==> config.mk <==
export PLATFORM = ihp-sg13g2
export DESIGN_NAME = wb_memory_probe_flat
export DESIGN_NICKNAME = d
export VERILOG_FILES = /design/src/rtl/wb_memory_probe_pkg.sv /design/src/rtl/wb_memory_probe_if.sv /design/src/rtl/wb_memory_probe_sync_edge_detect.sv /design/src/rtl/wb_memory_probe.sv /design/src/flat_wrapper.sv
export SDC_FILE = /design/constraint.sdc
export NUM_CORES = 1
export LEC_CHECK = 0
export BUFFER_PORTS_ARGS = -buffer_cell sg13g2_buf_2
export CAP_MARGIN = 20
export CELL_PAD_IN_SITES_DETAIL_PLACEMENT = 0
export CELL_PAD_IN_SITES_GLOBAL_PLACEMENT = 1
export CORE_MARGIN = 30
export CORE_UTILIZATION = 30
export DETAILED_ROUTE_END_ITERATION = 12
export PLACE_DENSITY = 0.7
export SETUP_SLACK_MARGIN = 0.1
export SYNTH_ARGS = -nofsm -noshare
export SYNTH_HDL_FRONTEND = slang
export SYNTH_SLANG_ARGS = --single-unit
==> constraint.sdc <==
create_clock -name clk_i -period 3.9 [get_ports clk_i]
set_input_delay 0.39 -clock clk_i [delete_from_list [all_inputs] [get_ports clk_i]]
set_output_delay 0.39 -clock clk_i [all_outputs]
set_load 0.02 [all_outputs]
==> src/rtl/wb_memory_probe_pkg.sv <==
// Shared types for the Wishbone memory probe: state encodings and command codes.
package memory_probe_pkg;

    typedef logic [1:0] state_t;

    localparam state_t ST_IDLE = 2'd0;
    localparam state_t ST_RD   = 2'd1;
    localparam state_t ST_WR   = 2'd2;
    localparam state_t ST_GAP  = 2'd3;

    typedef enum logic [1:0] {
        CMD_LATCH_ADDR = 2'b00,
        CMD_READ       = 2'b01,
        CMD_WRITE      = 2'b10,
        CMD_FILL       = 2'b11
    } cmd_t;

endpackage

==> src/rtl/wb_memory_probe_if.sv <==
// Wishbone classic bus bundle between the probe (master) and the memory (slave).
interface wb_memory_probe_if #(
    parameter int DW = 16,
    parameter int AW = 15
);
    logic            ack_i;
    logic [DW-1:0]   dat_i;
    logic            we_o;
    logic            stb_o;
    logic            cyc_o;
    logic [DW/8-1:0] sel_o;
    logic [AW-1:0]   adr_o;
    logic [DW-1:0]   dat_o;

    modport master (
        input  ack_i, dat_i,
        output we_o, stb_o, cyc_o, sel_o, adr_o, dat_o
    );

    modport slave (
        output ack_i, dat_i,
        input  we_o, stb_o, cyc_o, sel_o, adr_o, dat_o
    );
endinterface

==> src/rtl/wb_memory_probe_sync_edge_detect.sv <==
// Multi-flop synchroniser for an asynchronous button, emitting a one-cycle pulse per rising edge.
module sync_edge_detect #(
    parameter int STAGES = 2
) (
    input  logic clk,
    input  logic rst,
    input  logic level,
    output logic pulse
);
    logic [STAGES-1:0] sync_r;
    logic              sync_q;

    always_ff @(posedge clk or posedge rst) begin
        if (rst) begin
            sync_r <= '0;
            sync_q <= 1'b0;
        end else begin
            sync_r <= {sync_r[STAGES-2:0], level};
            sync_q <= sync_r[STAGES-1];
        end
    end

    assign pulse = sync_r[STAGES-1] & ~sync_q;
endmodule

==> src/rtl/wb_memory_probe.sv <==
// Button-driven Wishbone classic master for memory bring-up: latch address, read, write, burst fill.
module wb_memory_probe
    import memory_probe_pkg::*;
#(
    parameter int DW          = 16,
    parameter int AW          = 15,
    parameter int FILL_LEN    = 8,
    parameter int TIMEOUT     = 255,
    parameter int SYNC_STAGES = 2
) (
    input  logic          clk_i,
    input  logic          rst_i,
    input  logic          action_i,
    input  logic [1:0]    cmd_i,
    input  logic          auto_inc_i,
    input  logic [DW-1:0] data_i,
    output logic [DW-1:0] data_o,
    output logic [1:0]    state_o,
    output logic          busy_o,
    output logic          err_o,
    wb_memory_probe_if.master wb
);
    localparam int CW = $clog2(TIMEOUT + 1);
    localparam int BW = $clog2(FILL_LEN + 1);

    state_t          state;
    logic            go;
    logic [AW-1:0]   adr;
    logic [DW-1:0]   dat;
    logic [CW-1:0]   wait_cnt;
    logic [BW-1:0]   beats_left;
    logic            fill;
    logic            in_xfer;
    logic            ack;
    logic            expire;
    logic            more_beats;

    sync_edge_detect #(.STAGES(SYNC_STAGES)) u_sync (
        .clk   (clk_i),
        .rst   (rst_i),
        .level (action_i),
        .pulse (go)
    );

    assign in_xfer    = (state == ST_RD) || (state == ST_WR);
    assign ack        = in_xfer && wb.ack_i;
    // A late ack on the final wait cycle still completes the transfer normally.
    assign expire     = in_xfer && !wb.ack_i && (wait_cnt == CW'(TIMEOUT - 1));
    assign more_beats = fill && (beats_left != '0);

    always_ff @(posedge clk_i or posedge rst_i) begin
        if (rst_i) begin
            state <= ST_IDLE;
        end else begin
            case (state)
                ST_IDLE: if (go) begin
                    case (cmd_t'(cmd_i))
                        CMD_READ:              state <= ST_RD;
                        CMD_WRITE, CMD_FILL:   state <= ST_WR;
                        default:               state <= ST_IDLE;
                    endcase
                end
                ST_RD:   if (ack || expire) state <= ST_IDLE;
                ST_WR: begin
                    if (ack)         state <= more_beats ? ST_GAP : ST_IDLE;
                    else if (expire) state <= ST_IDLE;
                end
                default: state <= ST_WR;
            endcase
        end
    end

    always_ff @(posedge clk_i or posedge rst_i) begin
        if (rst_i) begin
            data_o     <= '0;
            adr        <= '0;
            dat        <= '0;
            err_o      <= 1'b0;
            wait_cnt   <= '0;
            beats_left <= '0;
            fill       <= 1'b0;
        end else begin
            case (state)
                ST_IDLE: begin
                    wait_cnt <= '0;
                    if (go) begin
                        err_o <= 1'b0;
                        case (cmd_t'(cmd_i))
                            CMD_LATCH_ADDR: begin
                                adr    <= data_i[AW-1:0];
                                data_o <= data_i;
                            end
                            CMD_WRITE: dat <= data_i;
                            CMD_FILL: begin
                                dat        <= data_i;
                                beats_left <= BW'(FILL_LEN - 1);
                                fill       <= 1'b1;
                            end
                            default: ;
                        endcase
                    end
                end
                ST_RD, ST_WR: begin
                    if (ack) begin
                        if (state == ST_RD) begin
                            data_o <= wb.dat_i;
                            if (auto_inc_i) adr <= adr + AW'(1);
                        end else begin
                            data_o <= dat;
                            if (more_beats) begin
                                adr        <= adr + AW'(1);
                                dat        <= dat + DW'(1);
                                beats_left <= beats_left - BW'(1);
                            end else begin
                                if (auto_inc_i) adr <= adr + AW'(1);
                                fill <= 1'b0;
                            end
                        end
                    end else if (expire) begin
                        err_o <= 1'b1;
                        fill  <= 1'b0;
                    end else begin
                        wait_cnt <= wait_cnt + CW'(1);
                    end
                end
                default: wait_cnt <= '0;
            endcase
        end
    end

    assign wb.cyc_o = (state != ST_IDLE);
    assign wb.stb_o = in_xfer;
    assign wb.we_o  = (state == ST_WR) || (state == ST_GAP);
    assign wb.sel_o = '1;
    assign wb.adr_o = adr;
    assign wb.dat_o = dat;
    assign state_o  = state;
    assign busy_o   = (state != ST_IDLE);
endmodule
==> src/flat_wrapper.sv <==
// flat-port wrapper written by rule: the top's interface ports become plain ports
module wb_memory_probe_flat import memory_probe_pkg::*;
#(
    parameter int DW          = 16,
    parameter int AW          = 15,
    parameter int FILL_LEN    = 8,
    parameter int TIMEOUT     = 255,
    parameter int SYNC_STAGES = 2
)
  (clk_i, rst_i, action_i, cmd_i, auto_inc_i, data_i, data_o, state_o, busy_o, err_o, wb_ack_i, wb_dat_i, wb_we_o, wb_stb_o, wb_cyc_o, wb_sel_o, wb_adr_o, wb_dat_o);
  wb_memory_probe_if #(.DW(DW), .AW(AW)) wb_i ();
  input  logic clk_i;
  input  logic rst_i;
  input  logic action_i;
  input  logic [1:0] cmd_i;
  input  logic auto_inc_i;
  input  logic [DW-1:0] data_i;
  output logic [DW-1:0] data_o;
  output logic [1:0] state_o;
  output logic busy_o;
  output logic err_o;
  input wire logic [$bits(wb_i.ack_i)-1:0] wb_ack_i;
  input wire logic [$bits(wb_i.dat_i)-1:0] wb_dat_i;
  output wire logic [$bits(wb_i.we_o)-1:0] wb_we_o;
  output wire logic [$bits(wb_i.stb_o)-1:0] wb_stb_o;
  output wire logic [$bits(wb_i.cyc_o)-1:0] wb_cyc_o;
  output wire logic [$bits(wb_i.sel_o)-1:0] wb_sel_o;
  output wire logic [$bits(wb_i.adr_o)-1:0] wb_adr_o;
  output wire logic [$bits(wb_i.dat_o)-1:0] wb_dat_o;
  assign wb_i.ack_i = wb_ack_i;
  assign wb_i.dat_i = wb_dat_i;
  assign wb_we_o = wb_i.we_o;
  assign wb_stb_o = wb_i.stb_o;
  assign wb_cyc_o = wb_i.cyc_o;
  assign wb_sel_o = wb_i.sel_o;
  assign wb_adr_o = wb_i.adr_o;
  assign wb_dat_o = wb_i.dat_o;
  wb_memory_probe #(.DW(DW), .AW(AW), .FILL_LEN(FILL_LEN), .TIMEOUT(TIMEOUT), .SYNC_STAGES(SYNC_STAGES)) u_core (.clk_i(clk_i), .rst_i(rst_i), .action_i(action_i), .cmd_i(cmd_i), .auto_inc_i(auto_inc_i), .data_i(data_i), .data_o(data_o), .state_o(state_o), .busy_o(busy_o), .err_o(err_o), .wb(wb_i));
endmodule
# Word level (Yosys, flattened, before mapping)

Index checks and enable logic that the tools add are counted.

Bits in latches: 0
RAM bits: 0
Output and inout port bits: 56
Register bits: 66
Logic and storage cells: 105
Memories kept: 0
Bits of input ports: 39
Memory bits (read-only): 0

Bitwise logic cells: 2
Reduce and logical (&&, ||, !) cells: 22
Shift operators: 0
Div/mod/pow operators: 0
Add/sub/neg operators: 4
Multiplexer cells: 45
$mul: 0
Magnitude comparators: 0
Equality and inequality tests: 22

Operators with widths:

| operator                | count |
|---|---|
| $mux W16                | 9 |
| $mux W15                | 6 |
| $pmux W16 S2            | 2 |
| $pmux W15 S2            | 1 |
| $mux W8                 | 3 |
| $mux W4                 | 5 |
| $reduce_and A6 Y1       | 3 |
| $add A16 B1 Y16 const B | 1 |
| $add A15 B1 Y15 const B | 1 |
| $ne A2 B2 Y1 const B    | 6 |
| $mux W2                 | 5 |
| $ne A2 B1 Y1 const B    | 5 |
| $mux W1                 | 9 |
| $add A8 B1 Y8 const B   | 1 |
| $eq A2 B2 Y1 const B    | 4 |
| $eq A8 B8 Y1 const B    | 1 |
| $pmux W4 S2             | 1 |
| $reduce_and A4 Y1       | 2 |
| $ne A3 B1 Y1 const B    | 2 |
| $ne A3 B3 Y1 const B    | 2 |
| $pmux W2 S3             | 1 |
| $eq A2 B1 Y1 const B    | 2 |
| $logic_and A1 B1 Y1     | 4 |
| $logic_not A2 Y1        | 2 |
| 12 further kinds        | 17 |

# Longest topological paths before layout

Gate-level depths: netlist of the first run.

Depth in word-level cells: 7
Gate-level depth with buffers: 11
Mapped depth without buffers: 7

# Modules after synthesis

From an unflattened synthesis of the first run, not the netlist that was laid out.

Cells, all modules: 535
Area total of the unflattened synthesis: 7,772.1 um^2

By module, submodules not included:

| module           | cells each | seq. area each (um^2) | area each (um^2) | instances |
|---|---|---|---|---|
| wb_memory_probe  | 530        | 3,086.3               | 7,607.0          | 1 |
| sync_edge_detect | 5          | 147.0                 | 165.1            | 1 |

# Worst setup path before layout of the first run

Ideal clock, no wire load.

Kind: register to register
From: register u_core.state[1] (netlist: u_core.state_o[1])
To: register u_core.adr[13] (netlist: u_core.wb.adr_o[13])
Clock period less this slack: 1.285 ns
Required time: 3.761 ns
Cell stages (with the launch flop): 9
Path buffers: 3
Data arrival time: 1.146 ns
Setup time: 0.139 ns
Slack: 2.615 ns
Path through: dfrbpq_1 buf_8 nand2b_1 buf_1 nand3_1 buf_4 a21oi_1 mux2_1 a221oi_1

Word-level cells in the longest chain between the ends: 5
Elaborated cells between the ends (all ways): 14
Classes of those cells: eq/ne: 5; mux: 3; reduce/logical: 6

Ends and longest elaborated chain:

| what                                         | RTL line                                                             | source |
|---|---|---|
| from (decl)                                  | wb_memory_probe.sv:26                                                | `state_t state;` |
| from (signal assigned)                       | wb_memory_probe.sv:65                                                | `if (ack) state <= more_beats ? ST_GAP : ST_IDLE;` |
| $eq A2 B1 Y1 or $eq A2 B2 Y1 (tied branches) | wb_memory_probe.sv:45, wb_memory_probe.sv:83, wb_memory_probe.sv:105 |  |
| $logic_or A1 B1 Y1                           | wb_memory_probe.sv:45                                                | `assign in_xfer = (state == ST_RD) \|\| (state == ST_WR);` |
| $logic_and A1 B1 Y1                          | wb_memory_probe.sv:46                                                | `assign ack = in_xfer && wb.ack_i;` |
| $ne A2 B1 Y1 (no source line)                | n/a                                                                  |  |
| $reduce_and A4 Y1 (no source line)           | n/a                                                                  |  |
| to (signal assigned)                         | wb_memory_probe.sv:90                                                | `adr <= data_i[AW-1:0];` |
| to (signal assigned)                         | wb_memory_probe.sv:107                                               | `if (auto_inc_i) adr <= adr + AW'(1);` |
| to (signal assigned)                         | wb_memory_probe.sv:111                                               | `adr <= adr + AW'(1);` |
| to (decl)                                    | wb_memory_probe.sv:28                                                | `logic [AW-1:0] adr;` |

Several ways; a longest one is shown, not always the timed one. The select of a mux whose other input is x is not followed.
A chain may end at the register's enable or synchronous reset.

# Worst setup path in the final report of the first run

From: register u_core.state[0] (netlist: u_core.state_o[0])
To: output port wb_stb_o

Word-level cells in the longest chain between the ends: 2
Elaborated cells between the ends (all ways): 3
Classes of those cells: eq/ne: 2; reduce/logical: 1

Ends and longest elaborated chain:

| what                                         | RTL line              | source |
|---|---|---|
| $eq A2 B1 Y1 or $eq A2 B2 Y1 (tied branches) | wb_memory_probe.sv:45 |  |
| $logic_or A1 B1 Y1 *                         | wb_memory_probe.sv:45 |  |
| to (decl)                                    | flat_wrapper.sv:25    | `output wire logic [$bits(wb_i.stb_o)-1:0] wb_stb_o;` |

Every way passes the cells marked *; elsewhere a longest branch is shown, timed or not.

==> run metrics, run 1 <==
vias in the first global route=4,350; Most used DFF post-synth=dfrbpq_1; GRT Util Overall=0.0562; area share of the largest cell type after synthesis=0.413; PortBufs=92; WL per Instance=31.8 um; clock latency on the worst-skew pair=0.30 ns; share of cells above drive strength 1=0.188; cts hold-fix bufs=0; postcts setup bufs=0; post-synth cell types=36; routability cong.=0.549; top-count cell post-synth=o21ai_1; maximum clock frequency=517 MHz; Worst Tran Pin Value=0.402 ns; CTS tree=built; synth-to-layout area growth=19.8%; failing checks=fanout limit; initial DRC count=320; endpoints failing setup=0; drt via density=6.60; RSZ-0062 raised after global routing=no; Crit Path Category=reg -> out; Tap Count=0; Power Dens Cells=419 nW/um^2; r2r worst-path depth=11; Clock Skew=0.0135 ns; Core ar.=25,500 um^2; Placed Cells=625; Root Buffer Master=buf_8; Initial Utilization=0.306; Final Hold Vio Count=0; die width=221 um; Worst Setup SP=u_core.state_o[0]; HPWL after detailed placement=16.8 mm; Critical Path End=wb_stb_o; IO Count=95; Sink Count=66; total gr overflow=0; total CTS buffers=17; FF-to-FF End=u_core.data_o[9]; top cells by area, synth=dfrbpq_1 (41%), o21ai_1 (7.9%), nand2_1 (5.3%), mux2_1 (4.6%), nand2b_1 (3.9%); Max-slew headroom=0.840; status=complete, but fails checks; VDD IR max=3530 uV; TritonRoute pass-1 iters=4; CP Launch Type=flop; final cycle utilization of the critical path=0.496; CP required=3.51 ns; # rows=42; reg2reg setup slack=1.98 ns; synthesized area=7820 um^2; top cells by count, synth=o21ai_1 (68), dfrbpq_1 (66), nand2_1 (57); crit path DAT=1.54 ns; worst r2r src=u_core.state_o[0]; Max-cap violations=0; max-fanout violation count=1; maximum clock insertion buffer count=2; final WL=20.9 mm; Critical Path End Type=primary output; PostCTS Resize Cnt=0; H-tree Lvls=4; initial antenna violation count=0; DRC=0; Slew Viols, Final=0; antenna cells=0; die height=221 um; Post-DP Area=8550 um^2; Clk pin slew, worst setup/hold paths=0.03 ns; Yosys top cell by area=dfrbpq_1; Post-Layout Cell Count=656; Max Fanout on Critical Path=8; Post-Layout Inst Area=9370 um^2; syn avg cell area=14.8 um^2; warnings from Yosys=1; synthesized instance count=530; Post-DRT Antenna Nets=0; Pleak=1060 nW; HP Class=in -> reg; full die area=49,000 um^2; synthesis-stage register bit count=66; post-synthesis sequential area ratio=0.413; layout net count=683; Final min period=1.93 ns; largest net degree at the start of global routing=17; worst hold slack=0.189 ns; total negative slack=0 ns; Total Power=3.93 mW; first-pass GRT wire length=30.9 mm; vias=4,330
[power by group]
group | internal [mW] | switching [mW] | total [mW]
clock network | 0.624 | 0.267 | 0.892
logic | 0.580 | 0.964 | 1.54
registers | 1.29 | 0.196 | 1.49
[layout make-up]
type | count | area, um^2
Clock buffer | 17 | 749
Clock inverter | 14 | 76.2
Fill cell | 1672 | 16200
Inverter | 18 | 111
Multi-Input combinational cell | 396 | 3980
Sequential cell | 66 | 3230
Tie cell | 2 | 14.5
Timing Repair Buffer | 143 | 1200
[routing by layer]
layer / up-vias / wire length (um) / track usage
Metal5: - / 27 / 0
Metal4: 4 / 713 / 0.00196
Metal3: 125 / 9950 / 0.0954
Metal2: 2047 / 10200 / 0.131
Metal1: 2154 / - / -
[flip-flops by register name, summed over array words and instances (netlist names), 2 cells and up]
name	count
u_core.data_o	16
u_core.wb.dat_o	16
u_core.wb.adr_o	15
u_core.wait_cnt	8
u_core.beats_left	4
u_core.state_o	2
u_core.u_sync.sync_r	2
[cell usage in the layout (no fill, tap or decap), types with 12 or more instances in the layout]
master,Yosys,final
a221oi_1,12,12
buf_16,0,16
mux2_1,20,20
o21ai_1,68,68
nand2b_1,34,34
a21oi_1,32,32
dfrbpq_1,66,66
buf_2,13,92
inv_1,17,31
nand3_1,30,30
nor3_1,15,15
buf_1,25,51
nor2_1,36,36
nand2_1,57,57
[worst max-delay path, cell delays in order (launching register included)]
cell      delay (ns)
dfrbpq_1        0.24
buf_1           0.17
nor2b_1         0.17
nor2_1          0.16
inv_8           0.04
buf_1           0.15
buf_1           0.19
buf_2           0.15
[how the worst min path moves through the flow]
| stage | from | end | slack (ns) | cells after the start |
|---|---|---|---|---|
| 2_1_floorplan | u_core.u_sync.sync_r[0] | u_core.u_sync.sync_r[1] | 0.18 | 0 |
| 3_3_place_gp | u_core.u_sync.sync_r[0] | u_core.u_sync.sync_r[1] | 0.18 | 0 |
| 3_5_place_dp | u_core.u_sync.sync_r[0] | u_core.u_sync.sync_r[1] | 0.19 | 0 |
| 4_1_cts | action_i | u_core.u_sync.sync_r[0] | 0.17 | 1 |
| 5_1_grt | action_i | u_core.u_sync.sync_r[0] | 0.17 | 1 |
| 6_report | action_i | u_core.u_sync.sync_r[0] | 0.19 | 1 |
[kinds of logic after synthesis]
| kind of cell | share of synthesized area |
|---|---|
| AO/OA/AOI/OAI | 0.168 |
| multiplexers | 0.0464 |
| other | 0.000928 |
| buffers and inverters | 0.0763 |
| AND/OR/NAND/NOR | 0.282 |
| flip-flops | 0.413 |
| XOR/XNOR | 0.0130 |
[metrics by stage]
| stage | setup WS, ns | util |
|---|---|---|
| CTS | 1.97 | 0.367 |
| floorplan | 2.15 | - |
| finish | 1.97 | 0.367 |
| detailed placement | 1.98 | 0.335 |
| global placement | 2.07 | 0.335 |
| global route | 1.83 | 0.367 |
(Power assumes the default switching activity.)
==> run 2, diff against run 1 <==
==> constraint.sdc (replaced) <==
create_clock -name clk_i -period 2 [get_ports clk_i]
set_input_delay 0.2 -clock clk_i [delete_from_list [all_inputs] [get_ports clk_i]]
set_output_delay 0.2 -clock clk_i [all_outputs]
set_load 0.02 [all_outputs]
==> run 2 against run 1 <==
  * The flow still finishes with violations (fanout limit)
  * Sequential share of layout area fell by 0.23 points
  * First-iteration DRC count fell by 4.7%
  * Final cell count rose by 0.76%
  * Global-route usage barely moved
  * Clock skew fell by 0.0079 ns
  * Total power rose by 95%
  * Worst hold slack got worse by 0.042 ns
  * Non-clock buffer count rose by 5
  * Routed wire length fell by 0.29%
  * Die area did not move
  * Worst setup slack got worse by 1.7 ns
  * Critical path type is now reg -> reg
  * Critical endpoint is now u_core.data_o[5]
  * Largest power group unchanged
  * Highest routed layer unchanged
==> run metrics, run 2 (synthesis gave the netlist of run 1 again) <==
status=complete, but fails checks; failing checks=fanout limit; Final min period=1.71 ns; Max Fanout on Critical Path=8; worst hold slack=0.147 ns; Post-Layout Inst Area=9430 um^2; vias in the first global route=4,382; Total Power=7.66 mW; routability cong.=0.550; final WL=20.8 mm; die width=221 um; IO Count=95; VDD IR max=9540 uV; postcts setup bufs=0; Core ar.=25,500 um^2; Final Hold Vio Count=0; worst slack at placement=0.299 ns; Worst Tran Pin Value=0.359 ns; cell mode on critical path=nor2_1; initial antenna violation count=0; Max-cap violations=0; HP Class=in -> reg; # rows=42; maximum clock frequency=586 MHz; final cycle utilization of the critical path=0.854; endpoints failing setup=0; Initial Utilization=0.306; CP peak stage delay=0.30 ns; Clk pin slew, worst setup/hold paths=0.03 ns; setup slack after layout=0.293 ns; vias=4,240; WL per Instance=31.5 um; Max-slew headroom=0.857; Critical Path End Type=flop; commonest non-fill, non-tap cell in the layout=buf_2; first-pass GRT wire length=31.1 mm; crit path max-delay cell type=nor2_1; Pleak=1050 nW; Root Buffer Master=buf_8; GRT Util Overall=0.0566; die height=221 um; CP delay by family, top=simple AND/OR/NAND/NOR gates; Crit path buffers/inverters=3; Slew Viols, Final=0; initial DRC count=305; max-fanout violation count=1; Crit Path Category=reg -> reg; drt via density=6.41; Power Dens Cells=812 nW/um^2; PortBufs=92; Tap Count=0; H-tree Lvls=4; Sink Count=66; antenna cells=0; synth-to-layout area growth=20.6%; CP required=2.16 ns; critical-path cell list=nor2b_1 -> nor2_1 -> inv_8 -> and2_2 -> nor2_1 -> buf_4 -> buf_1 -> nand2_1 -> o21ai_1; total CTS buffers=17; RSZ-0062 raised after global routing=no; most frequent cells in the layout=buf_2 (97), o21ai_1 (68), dfrbpq_1 (66), nand2_1 (57), buf_1 (49); largest net degree at the start of global routing=17; total gr overflow=0; DRC=0; clock latency on the worst-skew pair=0.30 ns; full die area=49,000 um^2; TritonRoute pass-1 iters=5; total negative slack=0 ns; CP Launch Type=flop; Clock Skew=0.00558 ns; HPWL after detailed placement=16.9 mm; share of cells above drive strength 1=0.195; crit path DAT=1.87 ns; Post-DRT Antenna Nets=0; layout net count=688; maximum clock insertion buffer count=2; Post-DP Area=8590 um^2; CTS tree=built; fillers=1,693
[run 2: cell types whose count changed in the layout (fill, tap and decap cells not counted)]
cell,previous run,this run
buf_1,51,49
buf_2,92,97
buf_4,0,1
dlygate4sd3_1,0,1
[run 2: timing repair]
action / in CTS / in global routing
resized for setup: 0 / 0
hold buffers: 1 / 0
endpoints found under the setup margin: 0 / 0
hold endpoints to repair: 1 / 0
[run 2: path summary, 6_finish.rpt]
check | from | endpoint | slack (ns) | depth (start not counted)
max in group asynchronous | rst_i | u_core.data_o[10] | 1.22 | 4
max | u_core.state_o[0] | u_core.data_o[5] | 0.29 | 9
min in group asynchronous | rst_i | u_core.u_sync.sync_r[0] | 0.23 | 2
max reg2reg | u_core.state_o[0] | u_core.data_o[5] | 0.29 | 9
min | data_i[13] | u_core.wb.adr_o[13] | 0.15 | 3
min reg2reg | u_core.u_sync.sync_r[0] | u_core.u_sync.sync_r[1] | 0.19 | 0
[run 2: tightest hold or removal path: cells and delay by family]
kind / cells / cell delay [ns]
AOI/OAI and AO/OA: 1 / 0.05
and+or+nand+nor: 1 / 0.07
buffers and inverters: 1 / 0.09
[run 2: stage by stage]
step	util	instances
global route	0.370	661
detailed placement	0.337	629
finish	0.370	661
CTS	0.370	661
floorplan	-	531
global placement	0.337	629
[run 2: final cells by class]
cell class	count	area, um^2	share of cell area
Clock inverter	14	76.2	0.00808
Sequential cell	66	3230	0.343
Inverter	18	111	0.0117
Clock buffer	17	749	0.0794
Multi-Input combinational cell	396	3980	0.422
Tie cell	2	14.5	0.00154
Timing Repair Buffer	148	1270	0.134
[run 2: routing by layer]
layer / GRT usage / vias up / routed length (um)
Metal1: - / 2164 / -
Metal2: 0.132 / 1966 / 10200
Metal3: 0.0957 / 108 / 9850
Metal4: 0.00304 / 2 / 775
Metal5: 0 / - / 10
[run 2: report_power, final]
group,total (mW),switching (mW),internal (mW)
registers,2.91,0.387,2.52
clock network,1.73,0.510,1.22
logic,3.02,1.87,1.15
total,7.66,2.77,4.89
